File: src/rtl/packet_sender_ece496.sv
// -----------------------------------------------------------------------------
// packet_sender_ece496
//
// Frames one packet on the shared UART transmitter each time the stream
// arbiter grants a stream. A packet is a header byte {HEADER_TAG, stream},
// PACKET_BYTES payload bytes popped from the granted FIFO, and a trailing XOR
// checksum of the payload. Completion is signalled with a one-cycle
// packet_sent pulse, which the arbiter uses to rotate or hold its grant.
//
// Parameters
//   PACKET_BYTES  payload bytes per packet, 1..255
//   HEADER_TAG    upper 5 bits of the header byte
//
// Ports
//   clock         system clock, all state changes on the rising edge
//   resetn        synchronous active-low reset
//   select_ready  arbiter grant valid, only looked at while idle
//   mux_select    granted stream index, captured when the packet starts
//   fifo_data     read data of the granted FIFO, valid one cycle after rd_en
//   fifo_empty    empty flag of the granted FIFO
//   uart_busy     UART transmitter busy, rises the cycle after uart_start
//   fifo_rd_en    one-hot read strobe, one pulse per payload byte
//   uart_start    one-cycle load strobe for the UART
//   uart_data     registered byte presented to the UART
//   packet_sent   one-cycle pulse once the checksum byte has gone out
//   sender_busy   high whenever a packet is in progress
// -----------------------------------------------------------------------------
module packet_sender_ece496 #(
    parameter logic [7:0] PACKET_BYTES = 8'd8,
    parameter logic [4:0] HEADER_TAG   = 5'b10100
) (
    input  logic       clock,
    input  logic       resetn,
    input  logic       select_ready,
    input  logic [2:0] mux_select,
    input  logic [7:0] fifo_data,
    input  logic       fifo_empty,
    input  logic       uart_busy,
    output logic [7:0] fifo_rd_en,
    output logic       uart_start,
    output logic [7:0] uart_data,
    output logic       packet_sent,
    output logic       sender_busy
);

    // Send states (HDR/PAY/TRL) issue a UART start; each has a matching
    // wait state that holds until the UART finishes that byte.
    typedef enum logic [3:0] {
        S_IDLE,
        S_HDR,
        S_HDR_W,
        S_RD,
        S_LD,
        S_PAY,
        S_PAY_W,
        S_TRL,
        S_TRL_W,
        S_DONE
    } state_t;

    state_t     state;
    state_t     state_next;
    logic [2:0] sel_q;      // stream owning the current packet
    logic [7:0] byte_cnt;   // payload bytes loaded so far
    logic [7:0] csum;       // running XOR of the payload

    // The checksum goes out once the last payload byte has finished.
    logic payload_done;
    assign payload_done = (byte_cnt >= PACKET_BYTES);

    // -------------------------------------------------------------------------
    // State register
    // -------------------------------------------------------------------------
    // NOTE: registers use non-blocking assignments so every flop samples the
    // values from before the edge, independent of statement order.
    always_ff @(posedge clock) begin
        if (!resetn) begin
            state <= S_IDLE;
        end else begin
            state <= state_next;
        end
    end

    // -------------------------------------------------------------------------
    // Datapath registers: stream select, byte counter, checksum, UART byte
    // -------------------------------------------------------------------------
    always_ff @(posedge clock) begin
        if (!resetn) begin
            sel_q     <= 3'd0;
            byte_cnt  <= 8'd0;
            csum      <= 8'd0;
            uart_data <= 8'd0;
        end else begin
            case (state)
                S_IDLE: begin
                    if (select_ready) begin
                        sel_q     <= mux_select;
                        csum      <= 8'd0;
                        byte_cnt  <= 8'd0;
                        uart_data <= {HEADER_TAG, mux_select};
                    end
                end
                S_LD: begin
                    // fifo_data is the word popped by the rd_en pulse in RD.
                    uart_data <= fifo_data;
                    csum      <= csum ^ fifo_data;
                    byte_cnt  <= byte_cnt + 8'd1;
                end
                S_PAY_W: begin
                    // Load the trailer on the same edge that moves to TRL.
                    if (!uart_busy && payload_done) begin
                        uart_data <= csum;
                    end
                end
                default: begin
                end
            endcase
        end
    end

    // -------------------------------------------------------------------------
    // Next-state and strobe outputs
    // -------------------------------------------------------------------------
    // NOTE: every output of this block is given a default before the case so
    // no path leaves a value unassigned, which would otherwise infer a latch.
    always_comb begin
        state_next  = state;
        uart_start  = 1'b0;
        fifo_rd_en  = 8'd0;
        packet_sent = 1'b0;

        case (state)
            S_IDLE: begin
                if (select_ready) begin
                    state_next = S_HDR;
                end
            end
            S_HDR: begin
                if (!uart_busy) begin
                    uart_start = 1'b1;
                    state_next = S_HDR_W;
                end
            end
            S_HDR_W: begin
                if (!uart_busy) begin
                    state_next = S_RD;
                end
            end
            S_RD: begin
                // Underflow guard: wait, without strobing, for data to arrive.
                if (!fifo_empty) begin
                    fifo_rd_en[sel_q] = 1'b1;
                    state_next        = S_LD;
                end
            end
            S_LD: begin
                state_next = S_PAY;
            end
            S_PAY: begin
                if (!uart_busy) begin
                    uart_start = 1'b1;
                    state_next = S_PAY_W;
                end
            end
            S_PAY_W: begin
                if (!uart_busy) begin
                    state_next = payload_done ? S_TRL : S_RD;
                end
            end
            S_TRL: begin
                if (!uart_busy) begin
                    uart_start = 1'b1;
                    state_next = S_TRL_W;
                end
            end
            S_TRL_W: begin
                if (!uart_busy) begin
                    state_next = S_DONE;
                end
            end
            S_DONE: begin
                packet_sent = 1'b1;
                state_next  = S_IDLE;
            end
            default: begin
                state_next = S_IDLE;
            end
        endcase
    end

    assign sender_busy = (state != S_IDLE);

endmodule
File: config.mk
export PLATFORM = asap7
export DESIGN_NAME = packet_sender_ece496
export DESIGN_NICKNAME = d
export VERILOG_FILES = /design/src/rtl/packet_sender_ece496.sv
export SDC_FILE = /design/constraint.sdc
export NUM_CORES = 1
export LEC_CHECK = 0
export ABC_AREA = 0
export BUFFER_PORTS_ARGS = -buffer_cell BUFx2_ASAP7_75t_R
export CAP_MARGIN = 20
export CORE_MARGIN = 1.2
export CORE_UTILIZATION = 36
export CORNER = TC
export CTS_CLUSTER_DIAMETER = 25
export CTS_CLUSTER_SIZE = 40
export DETAILED_ROUTE_END_ITERATION = 8
export PLACE_DENSITY = 0.63
export SLEW_MARGIN = 20
export SYNTH_ARGS = -nofsm -noshare
export SYNTH_HDL_FRONTEND = slang
export SYNTH_SLANG_ARGS = --single-unit
File: constraint.sdc
# times in ps, capacitances in fF
create_clock -name clock -period 450 [get_ports clock]
set_input_delay 67.5 -clock clock [delete_from_list [all_inputs] [get_ports clock]]
set_output_delay 67.5 -clock clock [all_outputs]
set_load 10 [all_outputs]
File: asap7_excerpts/config.mk
# From asap7/config.mk (excerpt)
# The design's config.mk overrides what is set with ?=.
export DONT_USE_CELLS          = *x1p*_ASAP7* *xp*_ASAP7*
export DONT_USE_CELLS          += SDF* ICG*
export IO_PLACER_H             ?= M4
export IO_PLACER_V             ?= M5
export PLACE_DENSITY ?= 0.60
export MIN_ROUTING_LAYER       ?= M2
export MIN_CLK_ROUTING_LAYER   ?= M4
export MAX_ROUTING_LAYER       ?= M7
File: asap7_excerpts/tech.lef
# From asap7/lef/asap7_tech_1x_201209.lef (excerpt)
LAYER M2
  TYPE ROUTING ;
  DIRECTION HORIZONTAL ;
  WIDTH 0.018 ;
  PITCH 0.045 0.036 ;
END M2
LAYER M3
  TYPE ROUTING ;
  DIRECTION VERTICAL ;
  PITCH 0.036 ;
  WIDTH 0.018 ;
END M3
LAYER M4
  TYPE ROUTING ;
  DIRECTION HORIZONTAL ;
  PITCH 0.048 ;
  WIDTH 0.024 ;
END M4
LAYER M5
  TYPE ROUTING ;
  DIRECTION VERTICAL ;
  PITCH 0.048 ;
  WIDTH 0.024 ;
END M5
LAYER M6
  TYPE ROUTING ;
  DIRECTION HORIZONTAL ;
  PITCH 0.064 ;
  WIDTH 0.032 ;
END M6
LAYER M7
  TYPE ROUTING ;
  DIRECTION VERTICAL ;
  PITCH 0.064 ;
  WIDTH 0.032 ;
  TYPE ROUTING ;
  DIRECTION VERTICAL ;
END M7
# From asap7/lef/asap7sc7p5t_28_R_1x_220121a.lef (excerpt)
SITE asap7sc7p5t
  CLASS CORE ;
  SIZE 0.054 BY 0.270 ;
END asap7sc7p5t
File: asap7_excerpts/setRC.tcl
# From asap7/setRC.tcl (excerpt)
# Resistance in kohm and capacitance in fF, per um of wire. Final timing uses extracted values instead.
set_layer_rc -layer M2 -resistance 4.62311E-02 -capacitance 1.84542E-01
set_layer_rc -layer M3 -resistance 3.63251E-02 -capacitance 1.53955E-01
set_layer_rc -layer M4 -resistance 2.03083E-02 -capacitance 1.89434E-01
set_layer_rc -layer M5 -resistance 1.93005E-02 -capacitance 1.71593E-01
set_layer_rc -layer M6 -resistance 1.18619E-02 -capacitance 1.76146E-01
set_layer_rc -layer M7 -resistance 1.25311E-02 -capacitance 1.47030E-01
set_wire_rc -signal -resistance 3.23151E-02 -capacitance 1.73323E-01
set_wire_rc -clock -resistance 5.13971E-02 -capacitance 1.44549E-01
File: asap7_excerpts/cells.lib
/* Parts of the Liberty data used for synthesis and timing (excerpt, values as in the source).
   Cells: for some kinds of gate, the type with the most total area after synthesis of run 1. It
   also covers part of the worst setup path after layout of run 1. Delay tables are given for some
   arcs of that path, cut to the rows and columns near its slews and loads. The other tables are
   samples, cut to their first index points. Units and nominal conditions, the same in each file,
   are given once. Other cells, attributes and tables are omitted. */
/* asap7/lib/NLDM/asap7sc7p5t_AO_RVT_TT_nldm_211120.lib.gz */
library (asap7sc7p5t_AO_RVT_TT_nldm_211120) {
  delay_model : table_lookup;
  capacitive_load_unit (1,ff);
  leakage_power_unit : "1pW";
  time_unit : "1ps";
  voltage_unit : "1V";
  input_threshold_pct_fall : 50;
  input_threshold_pct_rise : 50;
  nom_temperature : 25;
  nom_voltage : 0.7;
  output_threshold_pct_fall : 50;
  output_threshold_pct_rise : 50;
  slew_lower_threshold_pct_fall : 10;
  slew_lower_threshold_pct_rise : 10;
  slew_upper_threshold_pct_fall : 90;
  slew_upper_threshold_pct_rise : 90;
  operating_conditions (PVT_0P7V_25C) {
    process : 1;
    temperature : 25;
    voltage : 0.7;
  }
  cell (AO21x1_ASAP7_75t_R) {
    area : 0.08748;
    leakage_power () {
      value : 121.333;
    }
    pin (Y) {
      direction : output;
      function : "(A1 * A2) + (B)";
    }
    pin (A1) {
      direction : input;
      capacitance : 0.556025;
      rise_capacitance : 0.556025;
      fall_capacitance : 0.547479;
    }
    pin (A2) {
      direction : input;
      capacitance : 0.57002;
      rise_capacitance : 0.57002;
      fall_capacitance : 0.56961;
    }
    pin (B) {
      direction : input;
      capacitance : 0.570737;
      rise_capacitance : 0.56451;
      fall_capacitance : 0.570737;
    }
  }
}
/* asap7/lib/NLDM/asap7sc7p5t_INVBUF_RVT_TT_nldm_220122.lib.gz */
library (asap7sc7p5t_INVBUF_RVT_TT_nldm_211120) {
  lu_table_template (delay_template_7x7_x1) {
    variable_1 : input_net_transition;
    variable_2 : total_output_net_capacitance;
  }
  cell (BUFx2_ASAP7_75t_R) {
    area : 0.0729;
    pin (Y) {
      direction : output;
      function : "A";
      timing () {
        related_pin : "A";
        timing_sense : positive_unate;
        timing_type : combinational;
        cell_rise (delay_template_7x7_x1) {
          index_1 ("5, 10, 20, 40");
          index_2 ("5.76, 11.52, 23.04");
          values ( \
            "26.5415, 38.1179, 60.9729", \
            "28.3809, 39.8884, 62.7182", \
            "31.5351, 43.0399, 65.9169", \
            "37.1229, 48.6769, 71.4952" \
          );
        }
      }
    }
    pin (A) {
      direction : input;
      capacitance : 0.534279;
      rise_capacitance : 0.534279;
      fall_capacitance : 0.53423;
    }
  }
  cell (INVx2_ASAP7_75t_R) {
    area : 0.05832;
    pin (Y) {
      direction : output;
      function : "!A";
      timing () {
        related_pin : "A";
        timing_sense : negative_unate;
        timing_type : combinational;
        cell_rise (delay_template_7x7_x1) {
          index_1 ("40, 80");
          index_2 ("2.88, 5.76, 11.52");
          values ( \
            "20.0835, 27.8112, 39.6002", \
            "27.2426, 38.1003, 53.869" \
          );
        }
      }
    }
    pin (A) {
      direction : input;
      capacitance : 1.19281;
      rise_capacitance : 1.19281;
      fall_capacitance : 1.19161;
    }
  }
}
/* asap7/lib/NLDM/asap7sc7p5t_OA_RVT_TT_nldm_211120.lib.gz */
library (asap7sc7p5t_OA_RVT_TT_nldm_211120) {
  cell (OA21x2_ASAP7_75t_R) {
    area : 0.10206;
    leakage_power () {
      value : 177.822;
    }
    pin (Y) {
      direction : output;
      function : "(A1 * B) + (A2 * B)";
    }
    pin (A1) {
      direction : input;
      capacitance : 0.554684;
      rise_capacitance : 0.547145;
      fall_capacitance : 0.554684;
    }
    pin (A2) {
      direction : input;
      capacitance : 0.584891;
      rise_capacitance : 0.583924;
      fall_capacitance : 0.584891;
    }
    pin (B) {
      direction : input;
      capacitance : 0.572654;
      rise_capacitance : 0.572654;
      fall_capacitance : 0.565111;
    }
  }
}
/* asap7/lib/NLDM/asap7sc7p5t_SEQ_RVT_TT_nldm_220123.lib */
library (asap7sc7p5t_SEQ_RVT_TT_nldm_220123) {
  lu_table_template (delay_template_7x7) {
    variable_1 : input_net_transition;
    variable_2 : total_output_net_capacitance;
  }
  power_lut_template (passive_power_template_7x1) {
    variable_1 : input_transition_time;
  }
  cell (DFFHQNx1_ASAP7_75t_R) {
    area : 0.2916;
    leakage_power () {
      value : 229.737;
    }
    pin (QN) {
      direction : output;
      function : "IQN";
      timing () {
        related_pin : "CLK";
        timing_sense : non_unate;
        timing_type : rising_edge;
        cell_fall (delay_template_7x7) {
          index_1 ("20, 40");
          index_2 ("2.88, 5.76");
          values ( \
            "63.9543, 76.3841", \
            "69.5821, 82.014" \
          );
        }
      }
    }
    pin (CLK) {
      direction : input;
      capacitance : 0.474736;
      rise_capacitance : 0.474467;
      fall_capacitance : 0.474736;
      internal_power () {
        when : "(!D * !QN)";
        fall_power (passive_power_template_7x1) {
          index_1 ("5, 10");
          values ( \
            "0.573837, 0.570405" \
          );
        }
      }
    }
    pin (D) {
      direction : input;
      capacitance : 0.558822;
      rise_capacitance : 0.558822;
      fall_capacitance : 0.555706;
    }
    ff (IQN,IQNN) {
      clocked_on : "CLK";
      next_state : "!D";
    }
  }
}
/* asap7/lib/NLDM/asap7sc7p5t_SIMPLE_RVT_TT_nldm_211120.lib.gz */
library (asap7sc7p5t_SIMPLE_RVT_TT_nldm_211120) {
  lu_table_template (delay_template_7x7_x1) {
    variable_1 : input_net_transition;
    variable_2 : total_output_net_capacitance;
  }
  power_lut_template (power_template_7x7_x1) {
    variable_1 : input_transition_time;
    variable_2 : total_output_net_capacitance;
  }
  cell (AND3x1_ASAP7_75t_R) {
    area : 0.08748;
    leakage_power () {
      value : 100.76;
    }
    pin (Y) {
      direction : output;
      function : "(A * B * C)";
      timing () {
        related_pin : "C";
        timing_sense : positive_unate;
        timing_type : combinational;
        cell_rise (delay_template_7x7_x1) {
          index_1 ("20, 40");
          index_2 ("0.72, 1.44, 2.88");
          values ( \
            "26.0358, 29.7683, 36.2138", \
            "28.9377, 32.7618, 39.3041" \
          );
        }
      }
      internal_power () {
        related_pin : "C";
        rise_power (power_template_7x7_x1) {
          index_1 ("5, 10, 20");
          index_2 ("0.72, 1.44");
          values ( \
            "0.0961498, 0.100344", \
            "0.092988, 0.09699", \
            "0.0883267, 0.0919577" \
          );
        }
      }
    }
    pin (A) {
      direction : input;
      capacitance : 0.589755;
      rise_capacitance : 0.589102;
      fall_capacitance : 0.589755;
    }
    pin (B) {
      direction : input;
      capacitance : 0.553015;
      rise_capacitance : 0.553015;
      fall_capacitance : 0.541101;
    }
    pin (C) {
      direction : input;
      capacitance : 0.55229;
      rise_capacitance : 0.55229;
      fall_capacitance : 0.539277;
    }
  }
  cell (NAND2x1_ASAP7_75t_R) {
    area : 0.08748;
    leakage_power () {
      value : 91.2355;
    }
    pin (Y) {
      direction : output;
      function : "(!A) + (!B)";
    }
    pin (A) {
      direction : input;
      capacitance : 0.990183;
      rise_capacitance : 0.990183;
      fall_capacitance : 0.953971;
    }
    pin (B) {
      direction : input;
      capacitance : 0.990331;
      rise_capacitance : 0.988843;
      fall_capacitance : 0.990331;
    }
  }
}
After elaboration in Yosys (flattened, before gate mapping) --
Index checks and enable logic that the tools add are counted.
Word-level totals: bits in registers 31, output and inout port bits 19, logic and storage cells 63
Operators by class: equality and inequality tests 18, magnitude comparators 3, reduce and logical (&&, ||, !) cells 12, $add $sub $neg 1, multiplexer cells 23, bitwise operators 1
Operator list (count):
- 8-bit 2-to-1 mux | 5
- 4-bit one-hot mux with 9 select lines | 1
- 4-bit 2-to-1 mux | 8
- 8-bit one-hot mux with 2 select lines | 2
- 8-bit one-hot mux with 3 select lines | 1
- 2-bit != test, second input constant | 9
- 4-bit by 3-bit equality test with 1-bit output, second input constant | 4
- 8-bit by 1-bit adder with 8-bit output, second input constant | 1
- 4-bit by 2-bit equality test with 1-bit output, second input constant | 2
- 4-bit equality test, second input constant | 2
- 8-bit by 4-bit greater-or-equal comparator with 1-bit output, second input constant | 1
- 8-bit AND reduction | 1
- 8-bit bitwise XOR | 1
- 4-bit by 1-bit equality test with 1-bit output, second input constant | 1
- 4-bit logical NOT | 1
- 3-bit by 4-bit < comparator with 1-bit output, second input constant | 1
- 1-bit 2-to-1 mux | 4
- 2-bit AND reduction | 2
- 4-bit nonzero test | 1
- 1-bit demux with 3-bit select | 1
- 3-bit by 1-bit greater-or-equal comparator with 1-bit output, second input constant | 1
- 3-bit 2-to-1 mux | 1
- 3-bit AND reduction | 1
- 3-bit nonzero test | 1
- other kinds (4) | 5

Longest topological paths before layout --
Gate-level depths: netlist of run 1.
depth in word-level cells 6, gate-level depth with buffers 8, gate-level depth less buffers 5

Worst setup path after synthesis of run 1 --
No wires, ideal clock.
path kind flip-flop to output port, from register state[1], to output fifo_rd_en[0], required time 382.5 ps, path buffers 1, arrival time 245.0 ps, path slack 137.5 ps, cell stages (with the launch flop) 6, path through DFFHQNx1 -> BUFx4f -> INVx1 -> AND4x1 -> AND3x1 -> AND3x1
On the way: cells in the longest elaborated chain, start to end 2
RTL lines:
- from (decl) | line 61 | state_t state;
- from (signal assigned) | line 80 | state <= state_next;
- 4-bit by 2-bit equality test with 1-bit output | line 132 | case (state)
- 8-bit 2-to-1 mux | line 132
- to (decl) | line 39 | output logic [7:0] fifo_rd_en,
Every way passes these cells.

Worst setup path after layout of run 1 --
from register state[0], to output fifo_rd_en[5]
The elaborated chain is that of the path after synthesis.

Use of the excerpt's cells after synthesis of run 1 --
Cells by type:
- DFFHQNx1 | count 31, total area 9.040 µm²
- AND3x1 | count 24, total area 2.100 µm²
- AO21x1 | count 19, total area 1.662 µm²
- OA21x2 | count 12, total area 1.225 µm²
- NAND2x1 | count 13, total area 1.137 µm²
- BUFx2 | count 3, total area 0.219 µm²
- INVx2 | count 1, total area 0.058 µm²
- other types (24) | count 104, total area 10.089 µm²
- all cells | count 207, total area 25.530 µm²

Cell delays on the worst setup path of the routed design of run 1 --
With extracted wires. A load is pins plus wire; the timer also models wire resistance, so a delay can differ from the table's value at that load.
Launch: path kind flip-flop to output port, clock arrival at the launching flip-flop 51.1 ps
Arcs:
- DFFHQNx1 | timing arc CLK->QN, transitions rise->fall, input wire delay 0.0 ps, input transition 31.1 ps, fanout 5, load capacitance 4.79 fF, arc delay 75.1 ps, arrival at the output 126.1 ps
- INVx2 | timing arc A->Y, transitions fall->rise, input wire delay 0.6 ps, input transition 49.8 ps, fanout 9, load capacitance 5.53 fF, arc delay 29.5 ps, arrival at the output 156.2 ps
- AND4x1 | timing arc C->Y, transitions rise->rise, input wire delay 0.2 ps, input transition 35.8 ps, fanout 5, load capacitance 3.26 fF, arc delay 47.3 ps, arrival at the output 203.7 ps
- AND3x1 | timing arc C->Y, transitions rise->rise, input wire delay 0.3 ps, input transition 38.1 ps, fanout 4, load capacitance 2.50 fF, arc delay 37.2 ps, arrival at the output 241.2 ps
- AND3x1 | timing arc C->Y, transitions rise->rise, input wire delay 0.2 ps, input transition 28.6 ps, fanout 1, load capacitance 0.69 fF, arc delay 27.1 ps, arrival at the output 268.5 ps
- BUFx2 | timing arc A->Y, transitions rise->rise, input wire delay 0.1 ps, input transition 13.3 ps, fanout 1, load capacitance 10.23 fF, arc delay 37.8 ps, arrival at the output 306.4 ps
End of the path: arrival time 307.3 ps, required time 382.5 ps, path slack 75.2 ps

==> impl_results.md, run 1 <==
* Status: finished, final reports clean
* Largest net degree at the start of global routing at 20
* P_int at ~0.00022 W
* Slowest cell on crit path: DFFHQNx1
* RSZ-0062 raised after global routing: false
* Port bufs at 34
* Vias in the first global route at roughly 1800
* Slew @ Worst Pin at 94.57 ps
* DP HPWL at between 300 and 400 um
* Worst path max stage delay at roughly 75 ps
* CTS Hold Bufs at 0
* CTS H-tree depth at 2
* Sw Ratio at roughly two fifths
* DRT Pass-1 Iters at 4
* Setup Buffers After CTS at 0
* Die ar. at 117.1 um2
* Avg Inst Size Synth at roughly 0.12 um2
* Critical Path RT at approximately 380 ps
* Cell family with most CP delay: simple AND/OR/NAND/NOR gates
* Core Region at between 60 and 70 um2
* Post-Route WL at slightly below 500 um
* Final Slew Violations at 0
* DR vias at roughly 1900
* Nets at roughly 260
* Final GP Congestion at around 0.53
* Psw at between 0.0001 and 0.00015 W
* Critical Path AT at a little over 300 ps
* Worst-skew pair later-pin latency at 53 ps
* Num Clock Sinks at 31
* Crit-path max FO at 9
* Critical path type: register to output port
* Post-CTS sizing at 0
* Die Ht at about 11 um
* Num CTS Buffers at 5
* Antenna fix cells at 0
* Ys Warns at 1
* Max Freq at between 2000 and 3000 MHz
* RR Startpoint: state[2]$_SDFFE_PN0P_
* Residual DRC at 0
* Syn_nets at 223
* Most used DFF post-synth: DFFHQNx1
* Setup crit end kind: output port
* Reg clk slew, reported paths at roughly 34 ps
* Logic pwr share at 45.3%
* All-Layer GR Usage at under 10%
* Io pins at 35
* Worst path cell trace: INVx2 -> AND4x1 -> AND3x1 -> AND3x1 -> BUFx2
* Root cell of the clock tree: BUFx2
* CTS tree: built
* Layout cell share with drive strength beyond 1 at about 37%
* Period utilization at a little over four fifths
* Hold WC Path Type: input port to register
* WL/cell at ~1.6 um
* Number of max-cap violations at 0
* Sequential Power Share at approximately a third
* Cell variety after synth at 31
* Pleak at 26.13 nW
* Synth top area cells: DFFHQNx1 35%, AND3x1 8.2%, AO21x1 6.5%
* Async SR Flop Fraction at 0%
* Filler Cells Inserted at between 300 and 400
* Hold_sp: fifo_data[2]
* Crit path from: state[0]$_SDFFE_PN0P_
* Cells after Synth at between 200 and 250
* Synth Register Bits at 31
* Post-route ant nets at 0
* Peak supply drop at just under 3 mV
* Area grow syn2layout at 16.96%
* Setup Skew at around 5.6 ps
* Most frequent CP cell: AND3x1
* Min Tclk post-route at 374.8 ps
* PD cells at 12090 nW/um2
* Crit start category: register
* Starting Density at a little under two fifths
* Remaining global-route overflow at 0
* Setup violators final at 0
* Area leader, netlist: DFFHQNx1
* Post-synthesis sequential area ratio at between 30% and 40%
* First-pass GRT wire length at 800 um
* Setup TNS at 0 ps
* Vias per cell at roughly 6.5
* Final non-filler cell total at 301
* WP buf/inv at 2
* DP Cell Count at 293
* Die width at about 11 um
* Rows at 30
* Drt initial violations at 60
* Mapped Area at approximately 26 um2
* Slew margin rel. at 70.45%
* Clock tree buffer depth at 2
* Final Hold Viols at 0
* Power share of the clock group at 20.7%
* Share of the synthesized area in the top cell type at 35.41%
## sequential cells by signal, summed over array words and instances, names as in the netlist
register / count
csum: 8
sel_q: 3
state: 4
byte_cnt: 8
uart_data: 8
## worst min-delay path, stage by stage
cell and delay, ps:
BUFx2 16, AOI21x1 10, OA21x2 23
## cells in the final DEF, fill, tap and decap left out, drive strengths merged
| cell type | instances |
|---|---|
| OR2 | 1 |
| OA211 | 10 |
| AND5 | 2 |
| AO21 | 19 |
| OAI21 | 5 |
| AOI221 | 1 |
| INV | 27 |
| OR5 | 3 |
| AOI21 | 5 |
| BUF | 43 |
| OA21 | 12 |
| NAND2 | 13 |
| OR4 | 1 |
| DFFHQN | 31 |
| AND2 | 13 |
| OR3 | 7 |
| AO221 | 5 |
| AND4 | 3 |
| XOR2 | 3 |
| AND3 | 30 |
| AO22 | 1 |
| NOR2 | 6 |
## synth_stat cells, types with 2 or more instances
cell type and n:
NAND2x1 13, OA211x2 10, OAI21x1 5, INVx1 25, AND3x2 5, AND4x1 3, AO21x1 19, BUFx3 2
AND5x1 2, BUFx6f 2, AND2x4 2, AO221x1 5, AOI21x1 5, NOR2x1 6, DFFHQNx1 31, OR5x1 3
XOR2x2 3, BUFx2 3, AND3x1 24, AND2x2 11, OA21x2 12, OR3x1 7
## stage by stage
| stage | total power [W] | instance area (um2) | util [%] | setup slack (ps) | hold WS, ps |
|---|---|---|---|---|---|
| after detailed placement | 0.0002902 | 28.78 | 42.45 | 135.4 | 67.55 |
| after global routing | 0.0003736 | 29.86 | 44.04 | 64.02 | 40.85 |
| final | 0.0003610 | 29.86 | 44.04 | 75.21 | 44.59 |
| after floorplan | 0.0002768 | 25.53 | - | 137.5 | 65.14 |
| after global placement | 0.0002896 | 28.78 | 42.45 | 140.7 | 68.46 |
| after CTS | 0.0003626 | 29.86 | 44.04 | 73.82 | 43.14 |
## final cells by class
class	instances	area, um2	share of cell area [%]
Multi-Input combinational cell	140	14.19	47.51
Sequential cell	31	9.040	30.27
Timing Repair Buffer	35	2.566	8.594
Tap cell	60	1.750	5.859
Inverter	27	1.239	4.150
Clock buffer	8	1.079	3.613
## worst paths after layout
| kind | slack, ps | cells after the start | to |
|---|---|---|---|
| hold / removal | 45 | 3 | csum[2]$_SDFFE_PN0P_ |
| hold reg to reg | 67 | 2 | uart_data[4]$_SDFFE_PN0P_ |
| setup reg to reg | 150 | 5 | uart_data[3]$_SDFFE_PN0P_ |
| setup / recovery | 75 | 5 | fifo_rd_en[5] |
## power by group through the flow
stage	sequential (W)	clock (W)	combinational [W]
2_1_floorplan	0.000125	0	0.000152
3_3_place_gp	0.000126	0	0.000163
3_5_place_dp	0.000127	0	0.000164
4_1_cts	0.000123	0.0000758	0.000164
5_1_grt	0.000124	0.0000787	0.000171
6_report	0.000123	0.0000748	0.000164
## logic make-up (layout without fill, tap and decap cells)
| family | Yosys count | count (layout) | share of synthesized area, % |
|---|---|---|---|
| and+or+nand+nor | 79 | 79 | 29.07 |
| AOI/OAI and AO/OA | 58 | 58 | 24.61 |
| buffers and inverters | 36 | 70 | 9.023 |
| DFF | 31 | 31 | 35.41 |
| xor gates and xnor gates | 3 | 3 | 1.885 |
## metal layers
layer,global-route usage (%),up-vias,wire length (um)
M1,-,791,-
M2,12.04,1021,197
M3,9.648,118,216
M4,2.622,16,55
M5,2.242,0,21
M6,0,0,0
M7,0,-,0
(Power assumes the default switching activity.)
==> inputs of run 2 (changes only) <==
- clock period: 450 -> 350 ps (I/O delays scaled with it)
==> run 2 against run 1 <==
  * Non-clock buffer count increased by 5
  * Sequential share of layout area is 0.42 points lower
  * Hold slack worse by 14 ps
  * Final cell count up 1.7%
  * Sequential power rose by 27%
  * Clock skew fell by 1.8 ps
  * Clock-buffer cell count unchanged
  * Routed wire length decreased by 0.81%
  * Register-to-register slack lost 99 ps
  * Critical path depth stayed put
==> impl_results.md, run 2 (synthesis results as in run 1) <==
* Status: finished, final reports clean
* Num Clock Sinks at 31 (unchanged)
* Sw Ratio at 39.84% (-0.20 points)
* Hold WC Path Type: input port to register
* Sequential Power Share at 33.4% (-0.6 points)
* Rows at 30 (unchanged)
* Power share of the clock group at 20.4% (-0.3 points)
* Die Ht at 10.82 um (unchanged)
* Pleak at 27.17 nW (+4.0%)
* P_int at 0.0002808 W (+30%)
* Top Layer Used: M5
* Min Tclk post-route at 338.5 ps
* CTS H-tree depth at 2 (unchanged)
* Critical Path AT at 286 ps (-21 ps)
* Remaining global-route overflow at 0 (unchanged)
* Slew margin rel. at 78.81% (+8.4 points)
* Setup violators final at 0 (unchanged)
* Critical Path RT at 298 ps (-85 ps)
* Num CTS Buffers at 5 (unchanged)
* CTS Hold Bufs at 0 (unchanged)
* Post-route ant nets at 0 (unchanged)
* Wire length on M3 at 214 um (-0.93%)
* Layout cell share with drive strength beyond 1 at 39.43% (+2.1 points)
* Core Region at 67.80 um2 (unchanged)
* DRT Pass-1 Iters at 2 (-2)
* Residual DRC at 0 (unchanged)
* Port bufs at 34 (unchanged)
* Most common cell after layout, fill and taps aside: BUFx2
* Root cell of the clock tree: BUFx2
* First-pass GRT wire length at 783 um (-2.1%)
* Die width at 10.82 um (unchanged)
* All-Layer GR Usage at 5.280% (-0.13 points)
* Crit start category: register
* Starting Density at 37.66% (unchanged)
* Logic pwr share at 46.1% (+0.8 points)
* Final Slew Violations at 0 (unchanged)
* Area grow syn2layout at 18.79%
* Die ar. at 117.1 um2 (unchanged)
* RSZ-0062 raised after global routing: false
* Setup crit end kind: output port
* Routed M4 length at 49 um (-11%)
* Final GP Congestion at 0.5290 (about the same)
* Period utilization at 96.73%
* Reg clk slew, reported paths at 30 ps (-4 ps)
* Antenna fix cells at 0 (unchanged)
* Post-Route WL at 487 um (-0.81%)
* CTS tree: built
* Vias in the first global route at 1744 (-2.1%)
* Io pins at 35 (unchanged)
* Psw at 0.0001860 W (+29%)
* Crit-path max FO at 7 (-2)
* DR vias at 1899 (-2.4%)
* Top flop regs: byte_cnt: 8 flops, csum: 8 flops, uart_data: 8 flops
* Peak supply drop at 2.658 mV (-8.3%)
* Nets at 261 (+2.0%)
* Max Freq at 2954 MHz
* Slew @ Worst Pin at 67.80 ps (-26.77 ps)
* Final Hold Viols at 0 (unchanged)
* DRT M2 WL at 204 um (+3.6%)
* DP HPWL at 362.9 um (-1.5%)
* Most frequent cells in the layout: 40 x BUFx2, 30 x DFFHQNx1, 24 x INVx1, 24 x AND3x1, 19 x AO21x1
* Worst Hold Slack at 31.02 ps (-13.57 ps)
* Critical path type: register to output port
* Worst-skew pair later-pin latency at 51 ps (-2 ps)
* Number of max-cap violations at 0 (unchanged)
* Vias per cell at 6.206 (-4.0%)
* WL/cell at 1.592 um (-2.4%)
* PD cells at 15390 nW/um2 (+27%)
* Drt initial violations at 31 (-48%)
* Clock tree buffer depth at 2 (unchanged)
* Largest net degree at the start of global routing at 20 (unchanged)
* Setup Skew at 3.771 ps (-1.793 ps)
* Setup TNS at 0 ps (unchanged)
## run 2: changes by cell type in the layout (fill, tap and decap cells not counted), sizes merged
cell  previous run  this run
BUF             43        48
## run 2: path summary, 6_finish.rpt
check                                                  to  depth (start not counted)                      start  slack, ps
worst max-delay path                        fifo_rd_en[5]                          5      state[1]$_SDFFE_PN0P_         11
worst min-delay path                sel_q[2]$_SDFFE_PN0P_                          2              mux_select[2]         31
worst max register to register   byte_cnt[5]$_SDFFE_PN0P_                          6      state[1]$_SDFFE_PN0P_         51
worst min register to register  uart_data[3]$_SDFFE_PN0P_                          2  uart_data[3]$_SDFFE_PN0P_         66
## run 2: layout make-up
cell class	count	area [um2]
clock buffer	8	1.079
fill	389	37.47
inverter	27	1.254
multi-input combinational	140	14.19
sequential	31	9.054
tap	60	1.750
timing repair buffer	40	3.003
## run 2: repair_timing
| item | in CTS | in global routing |
|---|---|---|
| setup buffers | 1 | 3 |
| pin swaps | 0 | 0 |
| hold endpoints to repair | 0 | 0 |
| gates resized for setup | 2 | 0 |
| endpoints found under the setup margin | 8 | 2 |
## run 2: per-layer routing
layer  vias to the layer above  global-route usage [%]
M3                          94                   9.431
M1                         801                       -
M7                           -                       0
M5                           0                   1.948
M4                          16                   2.162
M2                         988                   12.28
M6                           0                       0
## run 2: critical path: stages (launching register included)
cell and delay (ps):
DFFHQNx1 62, INVx2 23, AND4x1 46, AND3x1 38, AND3x1 27, BUFx2 38
## run 2: metrics by stage
step                cells  util (%)  worst slack (ps)  total power [W]  cell area [um2]
global placement      294     42.58             55.88        0.0003724            28.87
global route          306     44.73             1.390        0.0004831            30.33
detailed placement    294     42.58             53.25        0.0003733            28.87
floorplan             207         -             52.52        0.0003559            25.53
finish                306     44.73             11.45        0.0004668            30.33
CTS                   303     44.34             8.254        0.0004691            30.06
## run 2: power groups by stage
stage	logic (W)	clock network (W)	registers, W
after global placement	0.000210	0	0.000162
after detailed placement	0.000211	0	0.000163
final	0.000215	0.0000952	0.000156
after floorplan	0.000196	0	0.000160
after CTS	0.000216	0.0000967	0.000156
after global routing	0.000225	0.000100	0.000158
==> inputs of run 3 (changes only) <==
- CORE_UTILIZATION: 36 -> 30
- CTS_CLUSTER_SIZE: 40 -> not set
- PLACE_DENSITY: 0.63 -> 0.56
==> run 3 against run 2 <==
  * Register-to-register slack better by 3 ps
  * First-iteration DRC count increased by 130%
  * Design area shrank 0.91%
  * Non-clock buffer count decreased by 2
  * Die area rose by 15%
  * Final cell count grew 1.3%
  * Hold slack worse by 0.50 ps
  * Flip-flop and latch count did not move
  * Sequential share of layout area grew 0.28 points
  * Critical path type unchanged
  * Largest cell class unchanged
==> impl_results.md, run 3 (synthesis results as in run 1) <==
* Worst r2r path cells at 6 (unchanged)
* Peak supply drop at 3.070 mV (+15%)
* Worst path cell trace: INVx2 -> AND4x1 -> AND3x1 -> AND3x1 -> BUFx2
* Min Tclk post-route at 338.7 ps (+0.1428 ps)
* Max Freq at 2953 MHz (about the same)
* Nets at 259 (-0.77%)
* RSZ-0062 raised after global routing: false
* DR vias at 1903 (+0.21%)
* CTS tree: built
* Vias in the first global route at 1706 (-2.2%)
* Drt initial violations at 70 (+130%)
* Setup TNS at 0 ps (unchanged)
* Crit start category: register
* Setup Skew at 4.789 ps (+1.018 ps)
* Post-Route WL at 496 um (+1.8%)
* Worst-skew pair later-pin latency at 51 ps (about the same)
* All-Layer GR Usage at 4.460% (-0.82 points)
* Antenna fix cells at 0 (unchanged)
* Critical Path RT at 298 ps (about the same)
* Hold WC Path Type: input port to register
* First-pass GRT wire length at 779 um (-0.51%)
* CTS H-tree depth at 2 (unchanged)
* DRT M2 WL at 222 um (+8.8%)
* DRT Pass-1 Iters at 2 (unchanged)
* Slew margin rel. at 78.25% (-0.57 points)
* Most frequent CP cell: AND3x1
* Die ar. at 135.1 um2 (+15%)
* Routed M4 length at 41 um (-16%)
* Layout cell share with drive strength beyond 1 at 38.93% (-0.50 points)
* Hold Path Depth at 3 (+1)
* Wire length on M3 at 211 um (-1.4%)
* Top flop regs: byte_cnt: 8 flops, csum: 8 flops, uart_data: 8 flops
* Worst path max stage delay at 62 ps (about the same)
* Crit-path max FO at 7 (unchanged)
* Post-route ant nets at 0 (unchanged)
* WL/cell at 1.600 um (+0.53%)
* Pleak at 26.38 nW (-2.9%)
* Critical Path AT at 286 ps (about the same)
* Starting Density at 31.21% (-6.4 points)
* Rows at 33 (+10%)
* Final setup margin at 11.31 ps (-0.1428 ps)
* Residual DRC at 0 (unchanged)
* Number of max-cap violations at 0 (unchanged)
* Setup violators final at 0 (unchanged)
* Largest net degree at the start of global routing at 20 (unchanged)
* Most common cell after layout, fill and taps aside: BUFx2
* DP HPWL at 373.7 um (+3.0%)
* Remaining global-route overflow at 0 (unchanged)
* Critical path type: register to output port
* Die width at 11.62 um (+7.4%)
* Area grow syn2layout at 17.70%
* Vias per cell at 6.139 (-1.1%)
* Num CTS Buffers at 5 (unchanged)
* Placement Setup Slack at 50.76 ps (-2.481 ps)
* Clock tree buffer depth at 2 (unchanged)
* Core Region at 81.79 um2 (+21%)
* Slowest cell on crit path: DFFHQNx1
* Final GP Congestion at 0.5513 (+4.2%)
* Io pins at 35 (unchanged)
* Port bufs at 34 (unchanged)
* Period utilization at 96.77% (about the same)
* Status: finished, final reports clean
* Final Hold Viols at 0 (unchanged)
* Reg clk slew, reported paths at 32 ps (about the same)
* Num Clock Sinks at 31 (unchanged)
* Slew @ Worst Pin at 69.61 ps (+1.811 ps)
* PD cells at 14690 nW/um2 (-4.6%)
* Most frequent cells in the layout: 36 x BUFx2, 30 x DFFHQNx1, 24 x INVx1, 24 x AND3x1, 19 x AO21x1
* Final Slew Violations at 0 (unchanged)
* Setup crit end kind: output port
* Root cell of the clock tree: BUFx2
* Die Ht at 11.62 um (+7.4%)
run 3: cell types whose count changed in the layout (fill, tap and decap cells not counted), sizes merged:
cell / change
BUF: -3
INV: +1
run 3: layer usage:
layer	up-vias	track usage, %	part of all wire (%)
M1	797	-	-
M3	93	7.508	43
M7	-	0	0
M5	0	1.973	4.2
M6	0	0	0
M4	16	1.853	8.3
M2	997	10.68	45
run 3: final timing paths:
| kind | start | end | slack [ps] |
|---|---|---|---|
| min reg2reg | uart_data[3]$_SDFFE_PN0P_ | uart_data[3]$_SDFFE_PN0P_ | 66 |
| max | state[1]$_SDFFE_PN0P_ | fifo_rd_en[5] | 11 |
| max reg2reg | state[1]$_SDFFE_PN0P_ | byte_cnt[5]$_SDFFE_PN0P_ | 54 |
| min | fifo_data[2] | csum[2]$_SDFFE_PN0P_ | 31 |
run 3: worst max-delay path, delay by kind of cell, from the launching register on:
family / cells / cell delay [ps]
and+or+nand+nor: 3 / 110
DFF: 1 / 62
buffers and inverters: 2 / 61
run 3: what timing repair did:
action	4_1_cts	5_1_grt
hold buffers	0	0
gates resized for setup	2	3
setup buffers	1	1
setup endpoints to repair	8	3
run 3: layout make-up:
type / instances / area [um2]
multi-input combinational: 140 / 14.19
tap: 66 / 1.925
inverter: 27 / 1.254
clock buffer: 7 / 0.6853
timing repair buffer: 38 / 2.872
clock inverter: 1 / 0.07290
fill: 411 / 51.74
sequential: 31 / 9.054
run 3: where the power goes:
group / internal (W) / total [W] / switching [W] / leakage (nW)
clock network: 0.0000328 / 0.0000699 / 0.0000371 / 0.861
registers: 0.000139 / 0.000156 / 0.0000168 / 6.95
logic: 0.0000843 / 0.000216 / 0.000131 / 18.6
total: 0.000256 / 0.000441 / 0.000185 / 26.4
run 3: through the flow:
stage / power, W / area, um2 / hold WS [ps] / instances / util, %
floorplan: 0.0003559 / 25.53 / 65.14 / 207 / -
global placement: 0.0003735 / 29.04 / 68.42 / 300 / 35.51
detailed placement: 0.0003736 / 29.04 / 67.77 / 300 / 35.51
CTS: 0.0004434 / 29.92 / 29.67 / 309 / 36.58
global route: 0.0004575 / 30.05 / 26.85 / 310 / 36.74
finish: 0.0004414 / 30.05 / 30.52 / 310 / 36.74
